This run uses the ASAP7 PDK with modified .lib files. The gates' delay, capacitance and power values were changed, so the results differ from those of the original ASAP7. The other PDK files (.lef, .gds, wire RC) are unchanged.

**src/rtl/display_arbiter.sv**
```systemverilog
// -----------------------------------------------------------------------------
// display_arbiter
//
// Shares one hex seven-segment converter between four requesters. A
// round-robin arbiter grants one requester at a time and captures its byte.
// It then issues a one-cycle capture strobe with a matching acknowledge. A
// dwell period follows so that each value stays on the display long enough to
// be read.
//
// Grant sequence:  IDLE --(req != 0)--> PULSE --> HOLD (DWELL_CYCLES) --> IDLE
//
// Parameters
//   DWELL_CYCLES  length of HOLD in clk cycles (values below 1 act as 1)
//
// Ports
//   clk         in   system clock, rising edge
//   rst_n       in   asynchronous active-low reset
//   req[3:0]    in   level request, bit i = requester i
//   data_in[31:0] in requester bytes, requester i on [8i+7:8i]
//   ack[3:0]    out  one-cycle acknowledge to the granted requester
//   update      out  capture strobe toward the seven-segment converter
//   data[7:0]   out  byte presented to the converter
//   active_src  out  index of the last granted requester
//   busy        out  high while a grant is in progress (PULSE or HOLD)
//
// Build option
//   DISPLAY_ARB_SRCTAG_EN  when defined, data[7:4] shows the winner index and
//                          data[3:0] shows the low nibble of its byte. When
//                          undefined, data carries the full winner byte.
// -----------------------------------------------------------------------------
module display_arbiter #(
    parameter int DWELL_CYCLES = 50000000
) (
    input  logic        clk,
    input  logic        rst_n,
    input  logic [3:0]  req,
    input  logic [31:0] data_in,
    output logic [3:0]  ack,
    output logic        update,
    output logic [7:0]  data,
    output logic [1:0]  active_src,
    output logic        busy
);

    // Clamp the dwell length. One extra counter bit above the terminal count
    // is not needed, but the width still covers DWELL_EFF itself.
    localparam int DWELL_EFF = (DWELL_CYCLES < 1) ? 1 : DWELL_CYCLES;
    localparam int CNT_W     = $clog2(DWELL_EFF + 1);
    localparam logic [CNT_W-1:0] CNT_LAST = CNT_W'(DWELL_EFF - 1);

    typedef enum logic [1:0] {
        ST_IDLE  = 2'd0,
        ST_PULSE = 2'd1,
        ST_HOLD  = 2'd2
    } state_t;

    state_t           state_reg, state_next;
    logic [CNT_W-1:0] cnt_reg, cnt_next;
    logic [7:0]       data_reg, data_next;
    logic [1:0]       active_src_reg, active_src_next;
    logic [1:0]       last_src_reg, last_src_next;

    // -------------------------------------------------------------------------
    // Round-robin winner search
    // Candidate k is requester (last_src + 1 + k) mod 4. The 2-bit add wraps
    // 3 -> 0 on its own. The lowest k that has req set wins.
    // -------------------------------------------------------------------------
    logic [1:0] cand_idx [4];
    logic [3:0] cand_hit;
    logic [1:0] win_idx;
    logic       any_req;

    for (genvar gi = 0; gi < 4; gi++) begin : g_cand
        assign cand_idx[gi] = last_src_reg + 2'(gi + 1);
        assign cand_hit[gi] = req[cand_idx[gi]];
    end

    assign any_req = |req;

    always_comb begin
        win_idx = cand_idx[3];
        for (int k = 3; k >= 0; k--) begin
            if (cand_hit[k]) begin
                win_idx = cand_idx[k];
            end
        end
    end

    // Byte that will be presented if the current winner is captured this edge.
    logic [7:0] win_data;

`ifdef DISPLAY_ARB_SRCTAG_EN
    logic [3:0] win_nibble;
    assign win_nibble = data_in[{win_idx, 3'b000} +: 4];
    assign win_data   = {2'b00, win_idx, win_nibble};
`else
    assign win_data   = data_in[{win_idx, 3'b000} +: 8];
`endif

    // -------------------------------------------------------------------------
    // State register
    // -------------------------------------------------------------------------
    always_ff @(posedge clk or negedge rst_n) begin
        if (!rst_n) begin
            state_reg <= ST_IDLE;
        end else begin
            state_reg <= state_next;
        end
    end

    // -------------------------------------------------------------------------
    // Next-state logic
    // -------------------------------------------------------------------------
    always_comb begin
        state_next = state_reg;
        case (state_reg)
            ST_IDLE: begin
                if (any_req) begin
                    state_next = ST_PULSE;
                end
            end
            ST_PULSE: begin
                state_next = ST_HOLD;
            end
            ST_HOLD: begin
                if (cnt_reg == CNT_LAST) begin
                    state_next = ST_IDLE;
                end
            end
            default: begin
                state_next = ST_IDLE;
            end
        endcase
    end

    // -------------------------------------------------------------------------
    // Datapath next values
    // data and the source registers only change on the capture edge.
    // Requests and data_in are therefore ignored outside IDLE.
    // -------------------------------------------------------------------------
    always_comb begin
        cnt_next        = cnt_reg;
        data_next       = data_reg;
        active_src_next = active_src_reg;
        last_src_next   = last_src_reg;
        case (state_reg)
            ST_IDLE: begin
                if (any_req) begin
                    data_next       = win_data;
                    active_src_next = win_idx;
                    last_src_next   = win_idx;
                end
            end
            ST_PULSE: begin
                cnt_next = '0;
            end
            ST_HOLD: begin
                // Saturate at the terminal count. The counter never wraps
                // while HOLD is active.
                if (cnt_reg != CNT_LAST) begin
                    cnt_next = cnt_reg + 1'b1;
                end
            end
            default: begin
                cnt_next = '0;
            end
        endcase
    end

    // last_src resets to 3 so that the first search after reset starts at
    // requester 0. active_src resets to 0 for the display.
    always_ff @(posedge clk or negedge rst_n) begin
        if (!rst_n) begin
            cnt_reg        <= '0;
            data_reg       <= 8'h00;
            active_src_reg <= 2'd0;
            last_src_reg   <= 2'd3;
        end else begin
            cnt_reg        <= cnt_next;
            data_reg       <= data_next;
            active_src_reg <= active_src_next;
            last_src_reg   <= last_src_next;
        end
    end

    // -------------------------------------------------------------------------
    // Outputs
    // The outputs are decoded from the state register. Because reset clears
    // the state register asynchronously, update, ack and busy also drop
    // without a clock. During PULSE, active_src_reg already holds the winner.
    // -------------------------------------------------------------------------
    logic pulse_now;

    always_comb begin
        pulse_now = (state_reg == ST_PULSE);
        update    = pulse_now;
        busy      = (state_reg != ST_IDLE);
    end

    for (genvar gi = 0; gi < 4; gi++) begin : g_ack
        assign ack[gi] = pulse_now && (active_src_reg == 2'(gi));
    end

    assign data       = data_reg;
    assign active_src = active_src_reg;

endmodule
```
**config.mk**
```make
export PLATFORM = asap7
export DESIGN_NAME = display_arbiter
export DESIGN_NICKNAME = d
export VERILOG_FILES = /design/src/rtl/display_arbiter.sv
export SDC_FILE = /design/constraint.sdc
export NUM_CORES = 1
export LEC_CHECK = 0
export ABC_AREA = 1
export BC_NLDM_LIB_FILES = /design/modified/asap7sc7p5t_AO_RVT_FF_nldm_211120.lib /design/modified/asap7sc7p5t_INVBUF_RVT_FF_nldm_220122.lib /design/modified/asap7sc7p5t_OA_RVT_FF_nldm_211120.lib /design/modified/asap7sc7p5t_SIMPLE_RVT_FF_nldm_211120.lib /design/modified/asap7sc7p5t_SEQ_RVT_FF_nldm_220123.lib
export CAP_MARGIN = 25
export CORE_MARGIN = 2.5
export CORE_UTILIZATION = 60
export CORNER = BC
export CTS_CLUSTER_SIZE = 10
export DETAILED_ROUTE_END_ITERATION = 7
export DONT_BUFFER_PORTS = 1
export GPL_TIMING_DRIVEN = 1
export MAX_ROUTING_LAYER = M5
export PLACE_DENSITY_LB_ADDON = 0.08
export SLEW_MARGIN = 30
export SYNTH_ARGS = -nofsm -noshare
export SYNTH_HDL_FRONTEND = slang
export SYNTH_SLANG_ARGS = --single-unit
```
**constraint.sdc**
```tcl
# times in ps, capacitances in fF
create_clock -name clk -period 321 [get_ports clk]
set_input_delay 48.15 -clock clk [delete_from_list [all_inputs] [get_ports clk]]
set_output_delay 48.15 -clock clk [all_outputs]
set_load 1 [all_outputs]
```
**asap7_excerpts/config.mk**
```make
# Some lines of asap7/config.mk
# The design's config.mk overrides what is set with ?=.
export DONT_USE_CELLS          = *x1p*_ASAP7* *xp*_ASAP7*
export DONT_USE_CELLS          += SDF* ICG*
export IO_PLACER_H             ?= M4
export IO_PLACER_V             ?= M5
export MIN_ROUTING_LAYER       ?= M2
export MIN_CLK_ROUTING_LAYER   ?= M4
export MAX_ROUTING_LAYER       ?= M7
```
**asap7_excerpts/tech.lef**
```lef
# Some lines of asap7/lef/asap7_tech_1x_201209.lef
LAYER M2
  TYPE ROUTING ;
  DIRECTION HORIZONTAL ;
  WIDTH 0.018 ;
  PITCH 0.045 0.036 ;
END M2
LAYER M3
  TYPE ROUTING ;
  DIRECTION VERTICAL ;
  PITCH 0.036 ;
  WIDTH 0.018 ;
END M3
LAYER M4
  TYPE ROUTING ;
  DIRECTION HORIZONTAL ;
  PITCH 0.048 ;
  WIDTH 0.024 ;
END M4
LAYER M5
  TYPE ROUTING ;
  DIRECTION VERTICAL ;
  PITCH 0.048 ;
  WIDTH 0.024 ;
END M5
LAYER M6
  TYPE ROUTING ;
  DIRECTION HORIZONTAL ;
  PITCH 0.064 ;
  WIDTH 0.032 ;
END M6
LAYER M7
  TYPE ROUTING ;
  DIRECTION VERTICAL ;
  PITCH 0.064 ;
  WIDTH 0.032 ;
  TYPE ROUTING ;
  DIRECTION VERTICAL ;
END M7
# Some lines of asap7/lef/asap7sc7p5t_28_R_1x_220121a.lef
SITE asap7sc7p5t
  CLASS CORE ;
  SIZE 0.054 BY 0.270 ;
END asap7sc7p5t
```
**asap7_excerpts/setRC.tcl**
```tcl
# Some lines of asap7/setRC.tcl
# kohm/um and fF/um, for estimates until the routed wires are extracted.
set_layer_rc -layer M2 -resistance 4.62311E-02 -capacitance 1.84542E-01
set_layer_rc -layer M3 -resistance 3.63251E-02 -capacitance 1.53955E-01
set_layer_rc -layer M4 -resistance 2.03083E-02 -capacitance 1.89434E-01
set_layer_rc -layer M5 -resistance 1.93005E-02 -capacitance 1.71593E-01
set_layer_rc -layer M6 -resistance 1.18619E-02 -capacitance 1.76146E-01
set_layer_rc -layer M7 -resistance 1.25311E-02 -capacitance 1.47030E-01
set_wire_rc -signal -resistance 3.23151E-02 -capacitance 1.73323E-01
set_wire_rc -clock -resistance 5.13971E-02 -capacitance 1.44549E-01
```
**asap7_excerpts/modified/cells.lib**
```liberty
/* Modified .lib (not the original ASAP7 values) */
/* Excerpt of the modified library that the flow read. It holds, for a selection of cell families,
   the type with the most total area after synthesis of the first run. Some cells of the worst setup
   path after synthesis of the first run are included. Some of that path's arcs have their delay
   table, with only the index points near the path's slews and loads. Where several tables fit an
   arc's edges, the slowest sets its delay; tables that set no delay on this path are left out. The
   other tables are samples, cut to their first index points. Units and nominal conditions, the same
   in each file, are given once. Other cells, attributes and tables are omitted. */
/* /design/modified/asap7sc7p5t_AO_RVT_FF_nldm_211120.lib (modified) */
library (asap7sc7p5t_AO_RVT_FF_nldm_211120) {
  delay_model : table_lookup;
  capacitive_load_unit (1,ff);
  leakage_power_unit : "1pW";
  time_unit : "1ps";
  voltage_unit : "1V";
  input_threshold_pct_fall : 50;
  input_threshold_pct_rise : 50;
  nom_voltage : 0.77;
  output_threshold_pct_fall : 50;
  output_threshold_pct_rise : 50;
  slew_lower_threshold_pct_fall : 10;
  slew_lower_threshold_pct_rise : 10;
  slew_upper_threshold_pct_fall : 90;
  slew_upper_threshold_pct_rise : 90;
  lu_table_template (delay_template_7x7_x1) {
    variable_1 : input_net_transition;
    variable_2 : total_output_net_capacitance;
  }
  cell (AO21x1_ASAP7_75t_R) {
    area : 0.08748;
    leakage_power () {
      value : 42.6479;
    }
    pin (Y) {
      direction : output;
      function : "(A1 * A2) + (B)";
      timing () {
        related_pin : "A1";
        timing_sense : positive_unate;
        timing_type : combinational;
        cell_rise (delay_template_7x7_x1) {
          index_1 ("5, 10, 20");
          index_2 ("0.72, 1.44");
          values ( \
            "10.5827, 12.535", \
            "11.3363, 13.2917", \
            "12.5839, 14.5751" \
          );
        }
      }
    }
    pin (A1) {
      direction : input;
      capacitance : 0.76881;
    }
    pin (A2) {
      direction : input;
      capacitance : 0.786375;
    }
    pin (B) {
      direction : input;
      capacitance : 0.786734;
    }
  }
}
/* /design/modified/asap7sc7p5t_INVBUF_RVT_FF_nldm_220122.lib (modified) */
library (asap7sc7p5t_INVBUF_RVT_FF_nldm_211120) {
  lu_table_template (delay_template_7x7_x1) {
    variable_1 : input_net_transition;
    variable_2 : total_output_net_capacitance;
  }
  cell (BUFx12f_ASAP7_75t_R) {
    area : 0.26244;
    leakage_power () {
      value : 401.832;
    }
    pin (Y) {
      direction : output;
      function : "A";
      timing () {
        related_pin : "A";
        timing_sense : positive_unate;
        timing_type : combinational;
        cell_fall (delay_template_7x7_x1) {
          index_1 ("5, 10, 20, 40");
          index_2 ("11.52, 23.04");
          values ( \
            "16.5187, 19.9579", \
            "18.4115, 21.8768", \
            "21.9792, 25.465", \
            "27.23, 30.8313" \
          );
        }
      }
    }
    pin (A) {
      direction : input;
      capacitance : 3.43431;
    }
  }
  cell (INVx1_ASAP7_75t_R) {
    area : 0.04374;
    leakage_power () {
      value : 19.5697;
    }
    pin (Y) {
      direction : output;
      function : "!A";
      timing () {
        related_pin : "A";
        timing_sense : negative_unate;
        timing_type : combinational;
        cell_rise (delay_template_7x7_x1) {
          index_1 ("5, 10, 20");
          index_2 ("0.72, 1.44, 2.88");
          values ( \
            "4.73622, 6.5371, 10.0635", \
            "6.08402, 8.07062, 11.5811", \
            "7.99143, 10.6302, 14.7884" \
          );
        }
      }
    }
    pin (A) {
      direction : input;
      capacitance : 0.861482;
    }
  }
}
/* /design/modified/asap7sc7p5t_OA_RVT_FF_nldm_211120.lib (modified) */
library (asap7sc7p5t_OA_RVT_FF_nldm_211120) {
  lu_table_template (delay_template_7x7_x1) {
    variable_1 : input_net_transition;
    variable_2 : total_output_net_capacitance;
  }
  power_lut_template (power_template_7x7_x1) {
    variable_1 : input_transition_time;
    variable_2 : total_output_net_capacitance;
  }
  cell (OA21x2_ASAP7_75t_R) {
    area : 0.10206;
    pin (Y) {
      direction : output;
      function : "(A1 * B) + (A2 * B)";
      timing () {
        related_pin : "A2";
        timing_sense : positive_unate;
        timing_type : combinational;
        cell_fall (delay_template_7x7_x1) {
          index_1 ("10, 20");
          index_2 ("2.88, 5.76");
          values ( \
            "15.9559, 19.1282", \
            "18.2749, 21.44" \
          );
        }
      }
    }
    pin (A1) {
      direction : input;
      capacitance : 0.686376;
    }
    pin (A2) {
      direction : input;
      capacitance : 0.719824;
    }
    pin (B) {
      direction : input;
      capacitance : 0.706316;
    }
  }
  cell (OAI21x1_ASAP7_75t_R) {
    area : 0.11664;
    leakage_power () {
      value : 63.1865;
    }
    pin (Y) {
      direction : output;
      function : "(!A1 * !A2) + (!B)";
      internal_power () {
        related_pin : "B";
        when : "(!A1 * A2)";
        rise_power (power_template_7x7_x1) {
          index_1 ("5, 10");
          index_2 ("0.72, 1.44");
          values ( \
            "0.286932, 0.29248", \
            "0.280285, 0.283633" \
          );
        }
      }
    }
    pin (A1) {
      direction : input;
      capacitance : 1.37552;
    }
    pin (A2) {
      direction : input;
      capacitance : 1.1976;
    }
    pin (B) {
      direction : input;
      capacitance : 1.53057;
    }
  }
}
/* /design/modified/asap7sc7p5t_SIMPLE_RVT_FF_nldm_211120.lib (modified) */
library (asap7sc7p5t_SIMPLE_RVT_FF_nldm_250407) {
  lu_table_template (delay_template_7x7) {
    variable_1 : input_net_transition;
    variable_2 : total_output_net_capacitance;
  }
  power_lut_template (power_template_7x7) {
    variable_1 : input_transition_time;
    variable_2 : total_output_net_capacitance;
  }
  cell (AND3x1_ASAP7_75t_R) {
    area : 0.08748;
    cell_leakage_power : 39.3342;
    leakage_power () {
      value : 39.3342;
    }
    pin (Y) {
      direction : output;
      function : "(A * B * C)";
      timing () {
        related_pin : "A";
        timing_sense : positive_unate;
        timing_type : combinational;
        cell_rise (delay_template_7x7) {
          index_1 ("5, 10, 20");
          index_2 ("0.72, 1.44");
          values ( \
            "17.4775, 20.318", \
            "18.8708, 21.6956", \
            "21.6328, 24.4724" \
          );
        }
      }
    }
    pin (A) {
      direction : input;
      capacitance : 0.659855;
    }
    pin (B) {
      direction : input;
      capacitance : 0.618571;
    }
    pin (C) {
      direction : input;
      capacitance : 0.651871;
    }
  }
  cell (NAND2x1_ASAP7_75t_R) {
    area : 0.08748;
    cell_leakage_power : 46.7346;
    leakage_power () {
      value : 46.7346;
    }
    pin (Y) {
      direction : output;
      function : "(!A) + (!B)";
      timing () {
        related_pin : "A";
        timing_sense : negative_unate;
        timing_type : combinational;
        cell_rise (delay_template_7x7) {
          index_1 ("5, 10, 20");
          index_2 ("0.72, 1.44");
          values ( \
            "9.61613, 12.0989", \
            "11.6485, 14.1462", \
            "15.2449, 18.2167" \
          );
        }
      }
    }
    pin (A) {
      direction : input;
      capacitance : 1.00345;
    }
    pin (B) {
      direction : input;
      capacitance : 1.00491;
    }
  }
  cell (NOR2x1_ASAP7_75t_R) {
    area : 0.08748;
    pin (Y) {
      direction : output;
      function : "(!A * !B)";
      timing () {
        related_pin : "A";
        timing_sense : negative_unate;
        timing_type : combinational;
        cell_rise (delay_template_7x7) {
          index_1 ("10, 20");
          index_2 ("5.76, 11.52, 23.04");
          values ( \
            "18.4783, 31.3076, 56.9069", \
            "20.6138, 33.4733, 59.0788" \
          );
        }
      }
    }
    pin (A) {
      direction : input;
      capacitance : 1.45985;
    }
    pin (B) {
      direction : input;
      capacitance : 1.47961;
    }
  }
  cell (NOR3x1_ASAP7_75t_R) {
    area : 0.16038;
    cell_leakage_power : 36.8499;
    leakage_power () {
      value : 36.8499;
    }
    pin (Y) {
      direction : output;
      function : "(!A * !B * !C)";
      internal_power () {
        related_pin : "C";
        rise_power (power_template_7x7) {
          index_1 ("5, 10, 20");
          index_2 ("0.72, 1.44");
          values ( \
            "0.928334, 0.931297", \
            "0.921282, 0.924866", \
            "0.91588, 0.918508" \
          );
        }
      }
    }
    pin (A) {
      direction : input;
      capacitance : 1.92321;
    }
    pin (B) {
      direction : input;
      capacitance : 1.8713;
    }
    pin (C) {
      direction : input;
      capacitance : 1.81865;
    }
  }
  cell (OR4x1_ASAP7_75t_R) {
    area : 0.10206;
    cell_leakage_power : 32.7792;
    leakage_power () {
      value : 32.7792;
    }
    pin (Y) {
      direction : output;
      function : "(A) + (B) + (C) + (D)";
      timing () {
        related_pin : "A";
        timing_sense : positive_unate;
        timing_type : combinational;
        cell_rise (delay_template_7x7) {
          index_1 ("5, 10");
          index_2 ("0.72, 1.44");
          values ( \
            "10.2705, 12.3911", \
            "11.738, 13.8611" \
          );
        }
      }
    }
    pin (A) {
      direction : input;
      capacitance : 0.84744;
    }
    pin (B) {
      direction : input;
      capacitance : 0.791602;
    }
    pin (C) {
      direction : input;
      capacitance : 0.789911;
    }
    pin (D) {
      direction : input;
      capacitance : 0.813271;
    }
  }
  cell (TIEHIx1_ASAP7_75t_R) {
    area : 0.04374;
    cell_leakage_power : 0.570798;
    leakage_power () {
      value : 0.570798;
    }
    pin (H) {
      direction : output;
      function : "1";
    }
  }
  cell (XNOR2x1_ASAP7_75t_R) {
    area : 0.17496;
    pin (Y) {
      direction : output;
      function : "(A * B) + (!A * !B)";
      timing () {
        related_pin : "A";
        timing_sense : positive_unate;
        timing_type : combinational;
        when : "B";
        cell_fall (delay_template_7x7) {
          index_1 ("10, 20");
          index_2 ("1.44, 2.88, 5.76, 11.52");
          values ( \
            "17.8515, 21.1034, 27.389, 39.9055", \
            "20.7548, 24.0984, 30.4689, 42.9965" \
          );
        }
      }
    }
    pin (A) {
      direction : input;
      capacitance : 2.18559;
    }
    pin (B) {
      direction : input;
      capacitance : 2.20901;
    }
  }
  cell (XOR2x2_ASAP7_75t_R) {
    area : 0.16038;
    cell_leakage_power : 126.176;
    leakage_power () {
      value : 126.176;
    }
    pin (Y) {
      direction : output;
      function : "(A * !B) + (!A * B)";
    }
    pin (A) {
      direction : input;
      capacitance : 1.29457;
    }
    pin (B) {
      direction : input;
      capacitance : 1.40626;
    }
  }
}
/* /design/modified/asap7sc7p5t_SEQ_RVT_FF_nldm_220123.lib (modified) */
library (asap7sc7p5t_SEQ_RVT_FF_nldm_220123) {
  lu_table_template (delay_template_7x7) {
    variable_1 : input_net_transition;
    variable_2 : total_output_net_capacitance;
  }
  power_lut_template (passive_power_template_7x1) {
    variable_1 : input_transition_time;
  }
  cell (DFFASRHQNx1_ASAP7_75t_R) {
    area : 0.37908;
    leakage_power () {
      value : 116.309;
    }
    pin (QN) {
      direction : output;
      function : "IQN";
      timing () {
        related_pin : "CLK";
        timing_sense : non_unate;
        timing_type : rising_edge;
        cell_fall (delay_template_7x7) {
          index_1 ("5, 10, 20");
          index_2 ("2.88, 5.76");
          values ( \
            "40.6782, 49.0592", \
            "42.0162, 50.3947", \
            "44.4562, 52.8351" \
          );
        }
      }
    }
    pin (CLK) {
      direction : input;
      capacitance : 0.684287;
      internal_power () {
        when : "(!D * !RESETN * !SETN * !QN)";
        rise_power (passive_power_template_7x1) {
          index_1 ("5, 10, 20");
          values ( \
            "0.237495, 0.234059, 0.23073" \
          );
        }
      }
    }
    pin (D) {
      direction : input;
      capacitance : 0.847863;
    }
    pin (RESETN) {
      direction : input;
      capacitance : 1.09196;
    }
    pin (SETN) {
      direction : input;
      capacitance : 1.58367;
    }
    ff (IQN,IQNN) {
      clear : "!SETN";
      clocked_on : "CLK";
      next_state : "!D";
      preset : "!RESETN";
    }
  }
}
```
# results with the modified .lib
Word level (Yosys, flattened, before mapping)

Index checks and enable logic that the tools add are counted.

Add/sub/neg operators: 4
Magnitude comparators: 3
Eq/ne operators: 10
Shift operators: 1
Muxes and demuxes: 14
Bitwise logic cells: 1
Reduce and logical (&&, ||, !) cells: 11

Operators with widths:

| cell                    | count |
|---|---|
| $pmux W26 S2            | 1 |
| $shiftx A32 B6 Y8       | 1 |
| $add A26 B1 Y26 const B | 1 |
| $eq A26 B26 Y1 const B  | 1 |
| $mux W26                | 1 |
| $ne A26 B26 Y1 const B  | 1 |
| $mux W2                 | 5 |
| $lt A2 B3 Y1 const B    | 3 |
| $bmux W1 S2             | 3 |
| $eq A2 B2 Y1 const B    | 3 |
| $ne A2 B2 Y1 const B    | 3 |
| $pmux W2 S3             | 1 |
| $reduce_and A2 Y1       | 3 |
| $add A2 B2 Y2 const B   | 2 |
| $eq A2 B1 Y1 const B    | 2 |
| $logic_and A1 B1 Y1     | 4 |
| $logic_not A2 Y1        | 2 |
| $reduce_or A4 Y1        | 1 |
| $mux W1                 | 3 |
| $add A2 B1 Y2 const B   | 1 |
| $reduce_bool A2 Y1      | 1 |
| $not A1 Y1              | 1 |

Register bits: 40
Input bits: 38
Output and inout port bits: 16
Logic and storage cells: 49

Depth between registers and ports, before layout

Gate-level depths: netlist of the first run.

Depth after elaboration: 7
Mapped depth: 13
Depth with buffers taken out: 10

Worst setup path before layout of the first run

No wires, ideal clock.

Path kind: reg-to-reg
From: register last_src_reg[0]
To: register data_reg[2] (netlist: data[2])
Library setup time: 12.7 ps
Arrival: 211.4 ps
Data required time: 308.3 ps
Setup slack: 97.0 ps
Cell stages (with the launch flop): 11
Buffers on the path: 2
Cell sequence: DFFASRHQNx1 -> BUFx12f -> XNOR2x1 -> OAI21x1 -> OAI21x1 -> OA21x2 -> BUFx12f -> NOR2x1 -> OAI21x1 -> OAI21x1 -> OA21x2

Word-level cells in the longest chain between the ends: 7

Ends and longest elaborated chain:

| what                          | RTL line | text |
|---|---|---|
| from (decl)                   | 61       | `logic [1:0] last_src_reg, last_src_next;` |
| from (signal assigned)        | 182      | `last_src_reg <= last_src_next;` |
| $add A2 B2 Y2                 | 74       | `assign cand_idx[gi] = last_src_reg + 2'(gi + 1);` |
| $bmux W1 S2                   | 75       | `assign cand_hit[gi] = req[cand_idx[gi]];` |
| $mux W1 (not written as such) | 75       |  |
| $mux W2 (2 in a row)          | 83       | `if (cand_hit[k]) begin` |
| $mux W2 *                     | 83       |  |
| $shiftx A32 B6 Y8 *           | 97       | `assign win_data = data_in[{win_idx, 3'b000} +: 8];` |
| to (signal assigned)          | 180      | `data_reg <= data_next;` |
| to (decl)                     | 59       | `logic [7:0] data_reg, data_next;` |

Every way passes the cells marked *; elsewhere a longest branch is shown, timed or not. The select of a mux whose other input is x is not followed.
A chain may end at the register's enable or synchronous reset.

Worst setup path in the final report of the first run

From: register last_src_reg[0]
To: register data_reg[7] (netlist: data[7])

Same word-level chain as after synthesis.

The excerpt's cells in the synthesized netlist of the first run

Cells by type:

| cell type                     | count | area of all instances (um^2) |
|---|---|---|
| DFFASRHQNx1                   | 40    | 15.163 |
| OAI21x1                       | 82    | 9.564 |
| NOR3x1                        | 21    | 3.368 |
| INVx1                         | 75    | 3.280 |
| NOR2x1                        | 29    | 2.537 |
| XOR2x2                        | 11    | 1.764 |
| NAND2x1                       | 19    | 1.662 |
| BUFx12f                       | 5     | 1.312 |
| OR4x1                         | 12    | 1.225 |
| OA21x2                        | 10    | 1.021 |
| AND3x1                        | 11    | 0.962 |
| AO21x1                        | 7     | 0.612 |
| XNOR2x1                       | 1     | 0.175 |
| TIEHIx1                       | 1     | 0.044 |
| types not in the excerpt (20) | 62    | 7.742 |
| total                         | 386   | 50.432 |

Slew, load and delay along the worst setup path after synthesis of the first run

No wires, ideal clock.

Path kind: reg-to-reg
Launch clock arrival: 0.0 ps

Arc by arc:

| cell type   | arc       | transitions  | input transition (ps) | load capacitance (fF) | arc delay (ps) | arrival at the output (ps) |
|---|---|---|---|---|---|---|
| DFFASRHQNx1 | CLK -> QN | rise -> fall | 0.0                   | 3.43                  | 40.9           | 40.9 |
| BUFx12f     | A -> Y    | fall -> fall | 25.6                  | 22.43                 | 26.8           | 67.7 |
| XNOR2x1     | A -> Y    | fall -> fall | 17.9                  | 3.57                  | 25.0           | 92.7 |
| OAI21x1     | B -> Y    | fall -> rise | 23.7                  | 3.06                  | 10.1           | 102.8 |
| OAI21x1     | B -> Y    | rise -> fall | 19.2                  | 4.25                  | 13.7           | 116.6 |
| OA21x2      | A2 -> Y   | fall -> fall | 19.3                  | 3.43                  | 18.7           | 135.3 |
| BUFx12f     | A -> Y    | fall -> fall | 10.1                  | 15.11                 | 19.5           | 154.8 |
| NOR2x1      | A -> Y    | fall -> rise | 13.2                  | 9.57                  | 27.6           | 182.5 |
| OAI21x1     | A2 -> Y   | rise -> fall | 53.4                  | 1.20                  | 9.6            | 192.1 |
| OAI21x1     | A2 -> Y   | fall -> rise | 12.6                  | 0.72                  | 7.1            | 199.2 |
| OA21x2      | A2 -> Y   | rise -> rise | 10.9                  | 0.85                  | 12.2           | 211.4 |

Arrival: 211.4 ps
Data required time: 308.3 ps
Setup slack: 97.0 ps

# results with the modified .lib
==> results of run 1 <==
## worst max path at each step
stage	start	end	depth (start not counted)
after floorplan	last_src_reg[0]	data[2]	10
after global placement	last_src_reg[0]	data[7]	8
after detailed placement	last_src_reg[0]	data[7]	8
after CTS	last_src_reg[0]	data[7]	8
after global routing	last_src_reg[0]	data[7]	8
final	last_src_reg[0]	data[7]	8
## kinds of logic (layout without fill, tap and decap cells)
kind of cell,after synthesis,count (layout),synth area share
XOR/XNOR,15,15,0.0483
other,1,40,0.000867
buffers and inverters,99,98,0.125
flip-flops,40,40,0.301
AND/OR/NAND/NOR,115,115,0.256
AO/OA/AOI/OAI,116,116,0.270
## synth_stat cells (3+ instances only)
master	instances
INVx2	5
NAND2x1	19
OAI21x1	82
NOR2x2	3
BUFx6f	4
OAI22x1	14
DFFASRHQNx1	40
AND2x2	4
AND3x1	11
NAND3x1	4
OA21x2	10
NOR3x1	21
BUFx2	8
INVx1	75
XOR2x2	11
AND4x1	4
AO21x1	7
BUFx12f	5
OR4x1	12
NOR2x1	29
## through the flow
step	instances	setup slack, ps	power (W)	hold slack (ps)	instance area [sq um]
after floorplan	425	97.0	0.00106	25.7	52.1
after global placement	481	46.6	0.00105	36.4	52.3
after detailed placement	481	41.6	0.00106	36.2	52.3
after CTS	489	36.0	0.00118	2.37	53.3
after global routing	490	24.0	0.00123	0.183	53.4
final	490	32.2	0.00117	3.14	53.4
## report_power, final
group	internal [W]	switching [W]
combinational	0.000201	0.000648
sequential	0.000140	0.0000622
clock	0.0000404	0.0000806
total	0.000381	0.000791
## critical path: stages (launching register included)
cell,delay (ps)
DFFASRHQNx1,88
XNOR2x1,42
OAI21x1,17
OAI21x1,11
OA21x2,30
BUFx6f,36
NOR3x1,20
OAI21x1,9
OA21x2,13
## cell type report
class | count | area (sq um) | area share
Clock buffer | 7 | 0.919 | 0.0172
Multi-Input combinational cell | 246 | 28.9 | 0.542
Sequential cell | 40 | 15.2 | 0.284
Tap cell | 66 | 1.92 | 0.0361
Tie cell | 40 | 1.75 | 0.0328
Timing Repair Buffer | 10 | 0.962 | 0.0180
Inverter | 81 | 3.72 | 0.0697
## metal layers
metal,GRT usage,part of all wire,wire length (microns)
M5,0.0183,0.048,44
M7,-,0,0
M2,0.110,0.33,303
M3,0.115,0.48,444
M6,-,0,0
M4,0.0391,0.14,127
## cell usage in the layout, fill, tap and decap left out, drive strengths merged
| cell type | n |
|---|---|
| AND3 | 13 |
| INV | 81 |
| OAI22 | 14 |
| DFFASRHQN | 40 |
| AOI21 | 2 |
| XOR2 | 12 |
| OR3 | 1 |
| OA21 | 10 |
| NOR2 | 32 |
| OR2 | 2 |
| AO21 | 7 |
| BUF | 17 |
| OR4 | 12 |
| AND4 | 4 |
| OAI21 | 82 |
| NAND3 | 4 |
| TIEHI | 40 |
| NAND2 | 20 |
| XNOR2 | 3 |
| NOR3 | 23 |
| AND2 | 4 |
| OA22 | 1 |
## repair_timing
item                      4_1_cts  5_1_grt
hold endpoints to repair       40        1
gates resized for setup         0        0
hold buffers                    1        1
==> metrics.md, run 1 <==
| Metric | Value |
|---|---|
| Core ar. | `between 80 and 90 sq um` |
| Highest fanout seen on the critical path | `18` |
| Status | `finished, final reports clean` |
| FFs w/ async S/R, synth | `1.00` |
| Hold Path Stages | `3` |
| Hold Startpoint | `data_in[13]` |
| Via density | `6.70` |
| Die Y | `14.2 microns` |
| # port buffers | `0` |
| CP Class | `register to register` |
| Max-cap violation count | `0` |
| CTS Sinks | `40` |
| CTS tree | `done` |
| RSZ-0062 raised after global routing | `false` |
| Crit path DAT | `333 ps` |
| Ports | `between 50 and 60` |
| Critical R2R Launch | `last_src_reg[0]` |
| DRT iter0 DRCs | `44` |
| Clk Latency, worst-skew pair | `~54 ps` |
| # Post-CTS Setup Buffers | `0` |
| Yosys cell types | `34` |
| Starting Density | `0.620` |
| Routed WL per cell | `1.88 microns` |
| Clock Path Buffers | `2` |
| Gr usage total | `0.0753` |
| Mapped Area | `50.4 sq um` |
| Share of layout cells above drive strength 1 | `0.144` |
| Fillers | `493` |
| Cell area power density | `between 20000 and 25000 mW/mm^2` |
| Detailed Place HPWL | `734 microns` |
| Final hold vios | `0` |
| Synth area leaders | `DFFASRHQNx1 (30%), OAI21x1 (19%), NOR3x1 (6.7%)` |
| Row count | `33` |
| Reg-to-reg slack, setup | `32 ps` |
| Drt first pass iters | `3` |
| Max FFs per register | `26` |
| Yosys Warn Count | `1` |
| Crit start category | `register` |
| Lkg Pwr | `16.6 nW` |
| Register-to-Register Path Depth | `8` |
| Number of global-route vias before repair | `between 3000 and 4000` |
| # diodes | `0` |
| Seq/Total Area, Yosys | `0.301` |
| Max-slew headroom | `0.378` |
| Fin util | `0.656` |
| CTS clk-pin slew, worst paths | `42 ps` |
| Fin Clk Skew | `approximately 6.7 ps` |
| Total number of vias | `3285` |
| Largest net degree at the start of global routing | `41` |
| Period minus WS final | `~290 ps` |
| Share of the synthesized area in the top cell type | `0.301` |
| Maximum vdd ir drop | `roughly 0.0077 V` |
| Avg Inst Size Synth | `~0.13 sq um` |
| Fin crit share | `0.900` |
| Crit path capture type | `register` |
| Synth area leader | `DFFASRHQNx1` |
| Worst Tran Pin Value | `199 ps` |
| Critical R2R Capture | `data[7]` |
| Number of H-tree levels | `2` |
| Fmax | `about 3500 MHz` |
| Total congestion overflow | `0` |
| Ys flop type | `DFFASRHQNx1` |
| Area growth from synthesis to final layout | `5.84%` |
| Slew Viols, Final | `0` |
| Cells after Synth | `386` |
| #FFs+latches synth | `40` |
| DRC Markers | `0` |
| Width of the die | `14.2 microns` |
| Final WL | `920 microns` |
| Gp weighted congestion | `0.594` |
| Post-route ant nets | `0` |
| Clock buffer count from CTS | `5` |
| Required time of the worst setup path | `365 ps` |
| Nets | `~460` |
| Hold Crit Class | `input port to register` |
| First-pass GRT wire length | `1.53 mm` |
| Setup_tns | `0 ps` |
| Worst Hold End | `data[5]` |
| Clock Tree Root | `BUFx2` |
| Die ar. | `201 sq um` |
| Setup violators final | `0` |
(Power assumes the default switching activity.)
==> run 2, diff against run 1 <==
--- a/config.mk
+++ b/config.mk
@@ -19,3 +19,3 @@
 export PLACE_DENSITY_LB_ADDON = 0.08
-export SLEW_MARGIN = 30
+export SLEW_MARGIN = 10
 export SYNTH_ARGS = -nofsm -noshare
==> constraint.sdc (replaced) <==
# times in ps, capacitances in fF
create_clock -name clk -period 321 [get_ports clk]
set_input_delay 16.05 -clock clk [delete_from_list [all_inputs] [get_ports clk]]
set_output_delay 16.05 -clock clk [all_outputs]
set_load 1 [all_outputs]
# results with the modified .lib
==> metrics.md, run 2 (synthesized netlist as in run 1, its figures left out) <==
| Metric | Value |
|---|---|
| Maximum vdd ir drop | `0.00774 V (about the same)` |
| Hold Crit Class | `input port to register` |
| Lkg Pwr | `19.5 nW (+18%)` |
| Total number of vias | `3725 (+13%)` |
| Gr usage total | `0.0853 (+0.00996)` |
| Slew Viols, Final | `0 (unchanged)` |
| Global routing's busiest layer | `M3` |
| # port buffers | `0 (unchanged)` |
| Width of the die | `14.2 microns (unchanged)` |
| Via density | `6.68 (-0.42%)` |
| CTS Sinks | `40 (unchanged)` |
| Fmax | `3200 MHz (-7.6%)` |
| First-pass GRT wire length | `1.73 mm (+14%)` |
| Worst Tran Pin Value | `201 ps (+2.19 ps)` |
| Row count | `33 (unchanged)` |
| DRC Markers | `0 (unchanged)` |
| Detailed Place HPWL | `734 microns (unchanged)` |
| Crit path max-delay cell type | `DFFASRHQNx1` |
| Number of H-tree levels | `2 (unchanged)` |
| Period minus WS final | `313 ps (+23.7 ps)` |
| Max FFs per register | `26 (unchanged)` |
| Nets | `530 (+15%)` |
| Commonest non-fill, non-tap cell in the layout | `OAI21x1` |
| Fin util | `0.720 (+0.0631)` |
| Cell area power density | `23200 mW/mm^2 (+5.5%)` |
| Total congestion overflow | `0 (unchanged)` |
| CTS tree | `done` |
| Status | `finished, final reports clean` |
| Crit path capture type | `register` |
| Required time of the worst setup path | `368 ps (+3 ps)` |
| M3 Use GR | `0.142 (+0.0265)` |
| Placed cell count | `481 (unchanged)` |
| Share of layout cells above drive strength 1 | `0.262 (+0.118)` |
| Post-route ant nets | `0 (unchanged)` |
| Highest fanout seen on the critical path | `9 (-9)` |
| Routed WL per cell | `1.95 microns (+4.0%)` |
| Setup violators final | `0 (unchanged)` |
| RSZ-0062 raised after global routing | `false` |
| Cell family with most CP delay | `buffers and inverters` |
| Clock buffer count from CTS | `5 (unchanged)` |
| Number of global-route vias before repair | `3579 (+13%)` |
| CTS clk-pin slew, worst paths | `43 ps (about the same)` |
| Critical Path Max Stage Delay | `83 ps (-5 ps)` |
| DRT iter0 DRCs | `89 (+100%)` |
| Die Y | `14.2 microns (unchanged)` |
| Drt first pass iters | `2 (-1)` |
| # diodes | `0 (unchanged)` |
| Final hold vios | `0 (unchanged)` |
| Setup_tns | `0 ps (unchanged)` |
| Max-cap violation count | `0 (unchanged)` |
| Crit path DAT | `359 ps (+27 ps)` |
| Max-slew headroom | `0.371 (-0.00685)` |
| Worst-path cell chain | `BUFx3 -> NOR2x1 -> OAI22x1 -> AOI21x1 -> NOR3x2 -> BUFx3 -> OAI21x1 -> BUFx2 -> INVx1 -> OAI21x1 -> BUFx2 -> INVx1 -> OA21x2` |
| Fin crit share | `0.974 (+0.0739)` |
| Ports | `54 (unchanged)` |
| CP Class | `register to register` |
| Starting Density | `0.620 (unchanged)` |
| Core ar. | `81.3 sq um (unchanged)` |
| Largest net degree at the start of global routing | `41 (unchanged)` |
| M2 Track Usage GR | `0.121 (+0.0105)` |
| Clock Path Buffers | `2 (unchanged)` |
| Gp weighted congestion | `0.594 (unchanged)` |
| M4 track demand over resource | `0.0348 (-0.00439)` |
| Area growth from synthesis to final layout | `16.0%` |
| Clock Tree Root | `BUFx2` |
| Crit path buf inv count | `6 (+5)` |
| Most frequent cells in the layout | `OAI21x1 (82), INVx1 (75), BUFx2 (67)` |
| Fin Clk Skew | `6.84 ps (+0.180 ps)` |
| Clk Latency, worst-skew pair | `54 ps (about the same)` |
| Die ar. | `201 sq um (unchanged)` |
| Final non-filler cell total | `558 (+14%)` |
| Final WL | `1.09 mm (+18%)` |
| Design area | `58.5 sq um (+9.6%)` |
| Crit start category | `register` |
| Area of placed instances | `52.3 sq um (unchanged)` |
run 2: cell types whose count changed in the layout (fill, tap and decap cells not counted), sizes merged:
cell / before / now
BUF: 17 / 85
run 2: worst paths after layout:
kind / slack (ps) / startpoint / to / cells past startpoint
setup / recovery: 8 / last_src_reg[0] / data[1] / 13
hold / removal: 4 / data_in[5] / data[5] / 5
setup reg to reg: 8 / last_src_reg[0] / data[1] / 13
hold reg to reg: 37 / cnt_reg[24] / cnt_reg[24] / 1
max in group asynchronous: 253 / rst_n / last_src_reg[0] / 1
min in group asynchronous: 5 / rst_n / cnt_reg[20] / 1
run 2: where the power goes:
part,internal (W),switching (W)
Combinational,0.000294,0.000740
Clock,0.0000404,0.0000811
Sequential,0.000140,0.0000606
Total,0.000475,0.000882
run 2: routing by layer:
layer,part of all wire,wire [microns]
M7,0,0
M3,0.52,565
M6,0,0
M5,0.048,52
M4,0.13,143
M2,0.30,329
run 2: per-stage QoR:
| step | total power (W) | hold WS [ps] | setup WS [ps] |
|---|---|---|---|
| floorplan | 0.00106 | -6.39 | 97.0 |
| global placement | 0.00105 | 5.39 | 46.6 |
| detailed placement | 0.00106 | 6.40 | 41.6 |
| CTS | 0.00129 | 0.292 | 6.38 |
| global route | 0.00141 | 1.14 | 0.370 |
| finish | 0.00136 | 3.60 | 8.45 |
run 2: final cells by class:
| type | count | area (sq um) |
|---|---|---|
| clock buffers | 7 | 0.919 |
| fillers | 421 | 22.8 |
| inverters | 81 | 3.72 |
| multi-input cells | 246 | 28.9 |
| flip-flops and latches | 40 | 15.2 |
| well taps | 66 | 1.92 |
| tie cells | 40 | 1.75 |
| repair buffers | 78 | 6.09 |
run 2: tightest hold or removal path: stages:
cell and delay [ps]:
BUFx2 14, NOR3x1 9, OAI21x1 5, BUFx2 15, OA21x2 12
run 2: timing repair:
| action | CTS | global route |
|---|---|---|
| endpoints found under the setup margin | 0 | 6 |
| endpoints found under the hold margin | 48 | 0 |
| gates resized for setup | 0 | 1 |
| setup buffers | 0 | 8 |
| hold buffers | 62 | 0 |
==> run 3, diff against run 2 <==
clock period = 300 ps   (was 321 ps; I/O delays follow)
# results with the modified .lib
==> metrics.md, run 3 (synthesized netlist as in run 1, its figures left out) <==
| Metric | Value |
|---|---|
| Fin util | `0.714 (-0.00574)` |
| Number of global-route vias before repair | `3511 (-1.9%)` |
| Worst-path cell chain | `INVx1 -> NOR2x1 -> OAI22x1 -> AOI21x1 -> OA21x2 -> BUFx3 -> NOR3x1 -> BUFx2 -> OAI21x1 -> OA21x2 -> BUFx2` |
| Period minus WS final | `283 ps (-29.5 ps)` |
| DRC Markers | `0 (unchanged)` |
| Final hold vios | `0 (unchanged)` |
| Number of H-tree levels | `2 (unchanged)` |
| Via density | `6.50 (-2.7%)` |
| Drt first pass iters | `4 (+2)` |
| Required time of the worst setup path | `346 ps (-22 ps)` |
| Die ar. | `201 sq um (unchanged)` |
| Core ar. | `81.3 sq um (unchanged)` |
| CTS Sinks | `40 (unchanged)` |
| Clock Tree Root | `BUFx2` |
| CTS tree | `done` |
| Lkg Pwr | `18.9 nW (-3.2%)` |
| Share of layout cells above drive strength 1 | `0.261 (-0.000971)` |
| Post-Place Setup Slack | `33.3 ps (-8.30 ps)` |
| M4 track demand over resource | `0.0344 (-0.000399)` |
| Clock buffer count from CTS | `5 (unchanged)` |
| Crit path capture type | `register` |
| Ports | `54 (unchanged)` |
| Status | `finished, final reports clean` |
| Worst Tran Pin Value | `216 ps (+14.8 ps)` |
| Highest fanout seen on the critical path | `10 (+1)` |
| RSZ-0062 raised after global routing | `false` |
| Fmax | `3530 MHz (+10%)` |
| CP Class | `register to register` |
| Max-cap violation count | `0 (unchanged)` |
| Global routing's busiest layer | `M3` |
| Gr usage total | `0.0852 (about the same)` |
| # diodes | `0 (unchanged)` |
| Row count | `33 (unchanged)` |
| Setup violators final | `0 (unchanged)` |
| Crit path DAT | `329 ps (-30 ps)` |
| Die Y | `14.2 microns (unchanged)` |
| Setup_tns | `0 ps (unchanged)` |
| Crit path buf inv count | `4 (-2)` |
| Crit path max-delay cell type | `DFFASRHQNx1` |
| Fin crit share | `0.944 (-0.0302)` |
| M2 Track Usage GR | `0.117 (-0.00371)` |
| Cell area power density | `23600 mW/mm^2 (+1.8%)` |
| Cell family with most CP delay | `buffers and inverters` |
| Max-slew headroom | `0.325 (-0.0463)` |
| First-pass GRT wire length | `1.73 mm (-0.35%)` |
| Starting Density | `0.620 (unchanged)` |
| Final WL | `1.06 mm (-2.8%)` |
| DRT iter0 DRCs | `97 (+9.0%)` |
| Slew Viols, Final | `0 (unchanged)` |
| Maximum vdd ir drop | `0.00662 V (-14%)` |
| Max FFs per register | `26 (unchanged)` |
| Nets | `527 (-0.57%)` |
| CTS clk-pin slew, worst paths | `40 ps (-3 ps)` |
| M3 Use GR | `0.147 (+0.00514)` |
| Clock Path Buffers | `2 (unchanged)` |
| Fin Clk Skew | `5.49 ps (-1.35 ps)` |
| Clk Latency, worst-skew pair | `54 ps (about the same)` |
| Most frequent cells in the layout | `OAI21x1 (82), INVx1 (75), BUFx2 (67)` |
| Routed WL per cell | `1.91 microns (-2.4%)` |
| Width of the die | `14.2 microns (unchanged)` |
| Detailed Place HPWL | `761 microns (+3.7%)` |
| Total number of vias | `3612 (-3.0%)` |
| Worst setup margin | `16.9 ps (+8.50 ps)` |
| # port buffers | `0 (unchanged)` |
| Area growth from synthesis to final layout | `15.1%` |
| Crit start category | `register` |
| Total congestion overflow | `0 (unchanged)` |
| Largest net degree at the start of global routing | `41 (unchanged)` |
| Post-route ant nets | `0 (unchanged)` |
| Hold Crit Class | `input port to register` |
| Gp weighted congestion | `0.604 (+1.7%)` |
| Commonest non-fill, non-tap cell in the layout | `OAI21x1` |
| Critical Path Max Stage Delay | `67 ps (-16 ps)` |
| Fillers | `413 (-1.9%)` |
==> run 3: cell count changes in the layout (fill, tap and decap cells not counted) <==
cell,previous run,this run
BUFx12,1,0
BUFx6f,1,3
NOR2x1,29,28
BUFx10,1,0
NOR2x2,3,4
BUFx16f,1,0
BUFx3,14,12
BUFx4f,0,1
==> run 3: path summary, 6_finish.rpt <==
check / start / slack, ps / depth (start not counted) / to
max: last_src_reg[1] / 17 / 11 / data[1]
min: data_in[18] / 1 / 6 / data[2]
max reg2reg: last_src_reg[1] / 17 / 11 / data[1]
min reg2reg: cnt_reg[24] / 38 / 1 / cnt_reg[24]
max in group asynchronous: rst_n / 229 / 1 / last_src_reg[1]
min in group asynchronous: rst_n / 2 / 1 / cnt_reg[18]
==> run 3: final cells by class <==
class                   instances  area, sq um  area share
tie cells                      40         1.75      0.0301
flip-flops and latches         40         15.2       0.261
inverters                      81         3.72      0.0641
clock buffers                   8        0.627      0.0108
repair buffers                 75         5.86       0.101
multi-input cells             246         29.0       0.500
well taps                      66         1.92      0.0332
==> run 3: where the power goes <==
| group | leakage [nW] | internal, W | switching, W |
|---|---|---|---|
| logic | 16.0 | 0.000282 | 0.000780 |
| clock network | 0.301 | 0.0000223 | 0.0000839 |
| registers | 2.60 | 0.000150 | 0.0000516 |
==> run 3: timing repair <==
item                                    CTS  global route
setup buffers                             0             2
hold buffers                             60             0
gates resized for setup                   0             1
endpoints found under the setup margin    0             5
endpoints found under the hold margin    48             0
==> run 3: per-layer routing <==
| metal | wire [microns] | up-vias | part of all wire |
|---|---|---|---|
| M3 | 555 | 175 | 0.52 |
| M6 | 0 | 0 | 0 |
| M5 | 42 | 0 | 0.040 |
| M4 | 131 | 35 | 0.12 |
| M2 | 331 | 1980 | 0.31 |
| M1 | - | 1422 | - |
| M7 | 0 | - | 0 |
==> run 3: stage by stage <==
| stage | total power, W | cells | hold slack (ps) | area, sq um |
|---|---|---|---|---|
| floorplan | 0.00113 | 425 | -7.44 | 52.1 |
| global placement | 0.00114 | 486 | 3.83 | 52.8 |
| detailed placement | 0.00114 | 486 | 2.73 | 52.8 |
| CTS | 0.00134 | 554 | 0.551 | 57.8 |
| global route | 0.00143 | 556 | 0.501 | 58.0 |
| finish | 0.00137 | 556 | 1.32 | 58.0 |
==> run 3: tightest hold or removal path: stages <==
cell	delay, ps
BUFx2	13
INVx1	7
NOR3x1	10
OAI21x1	7
INVx1	4
OA21x2	12
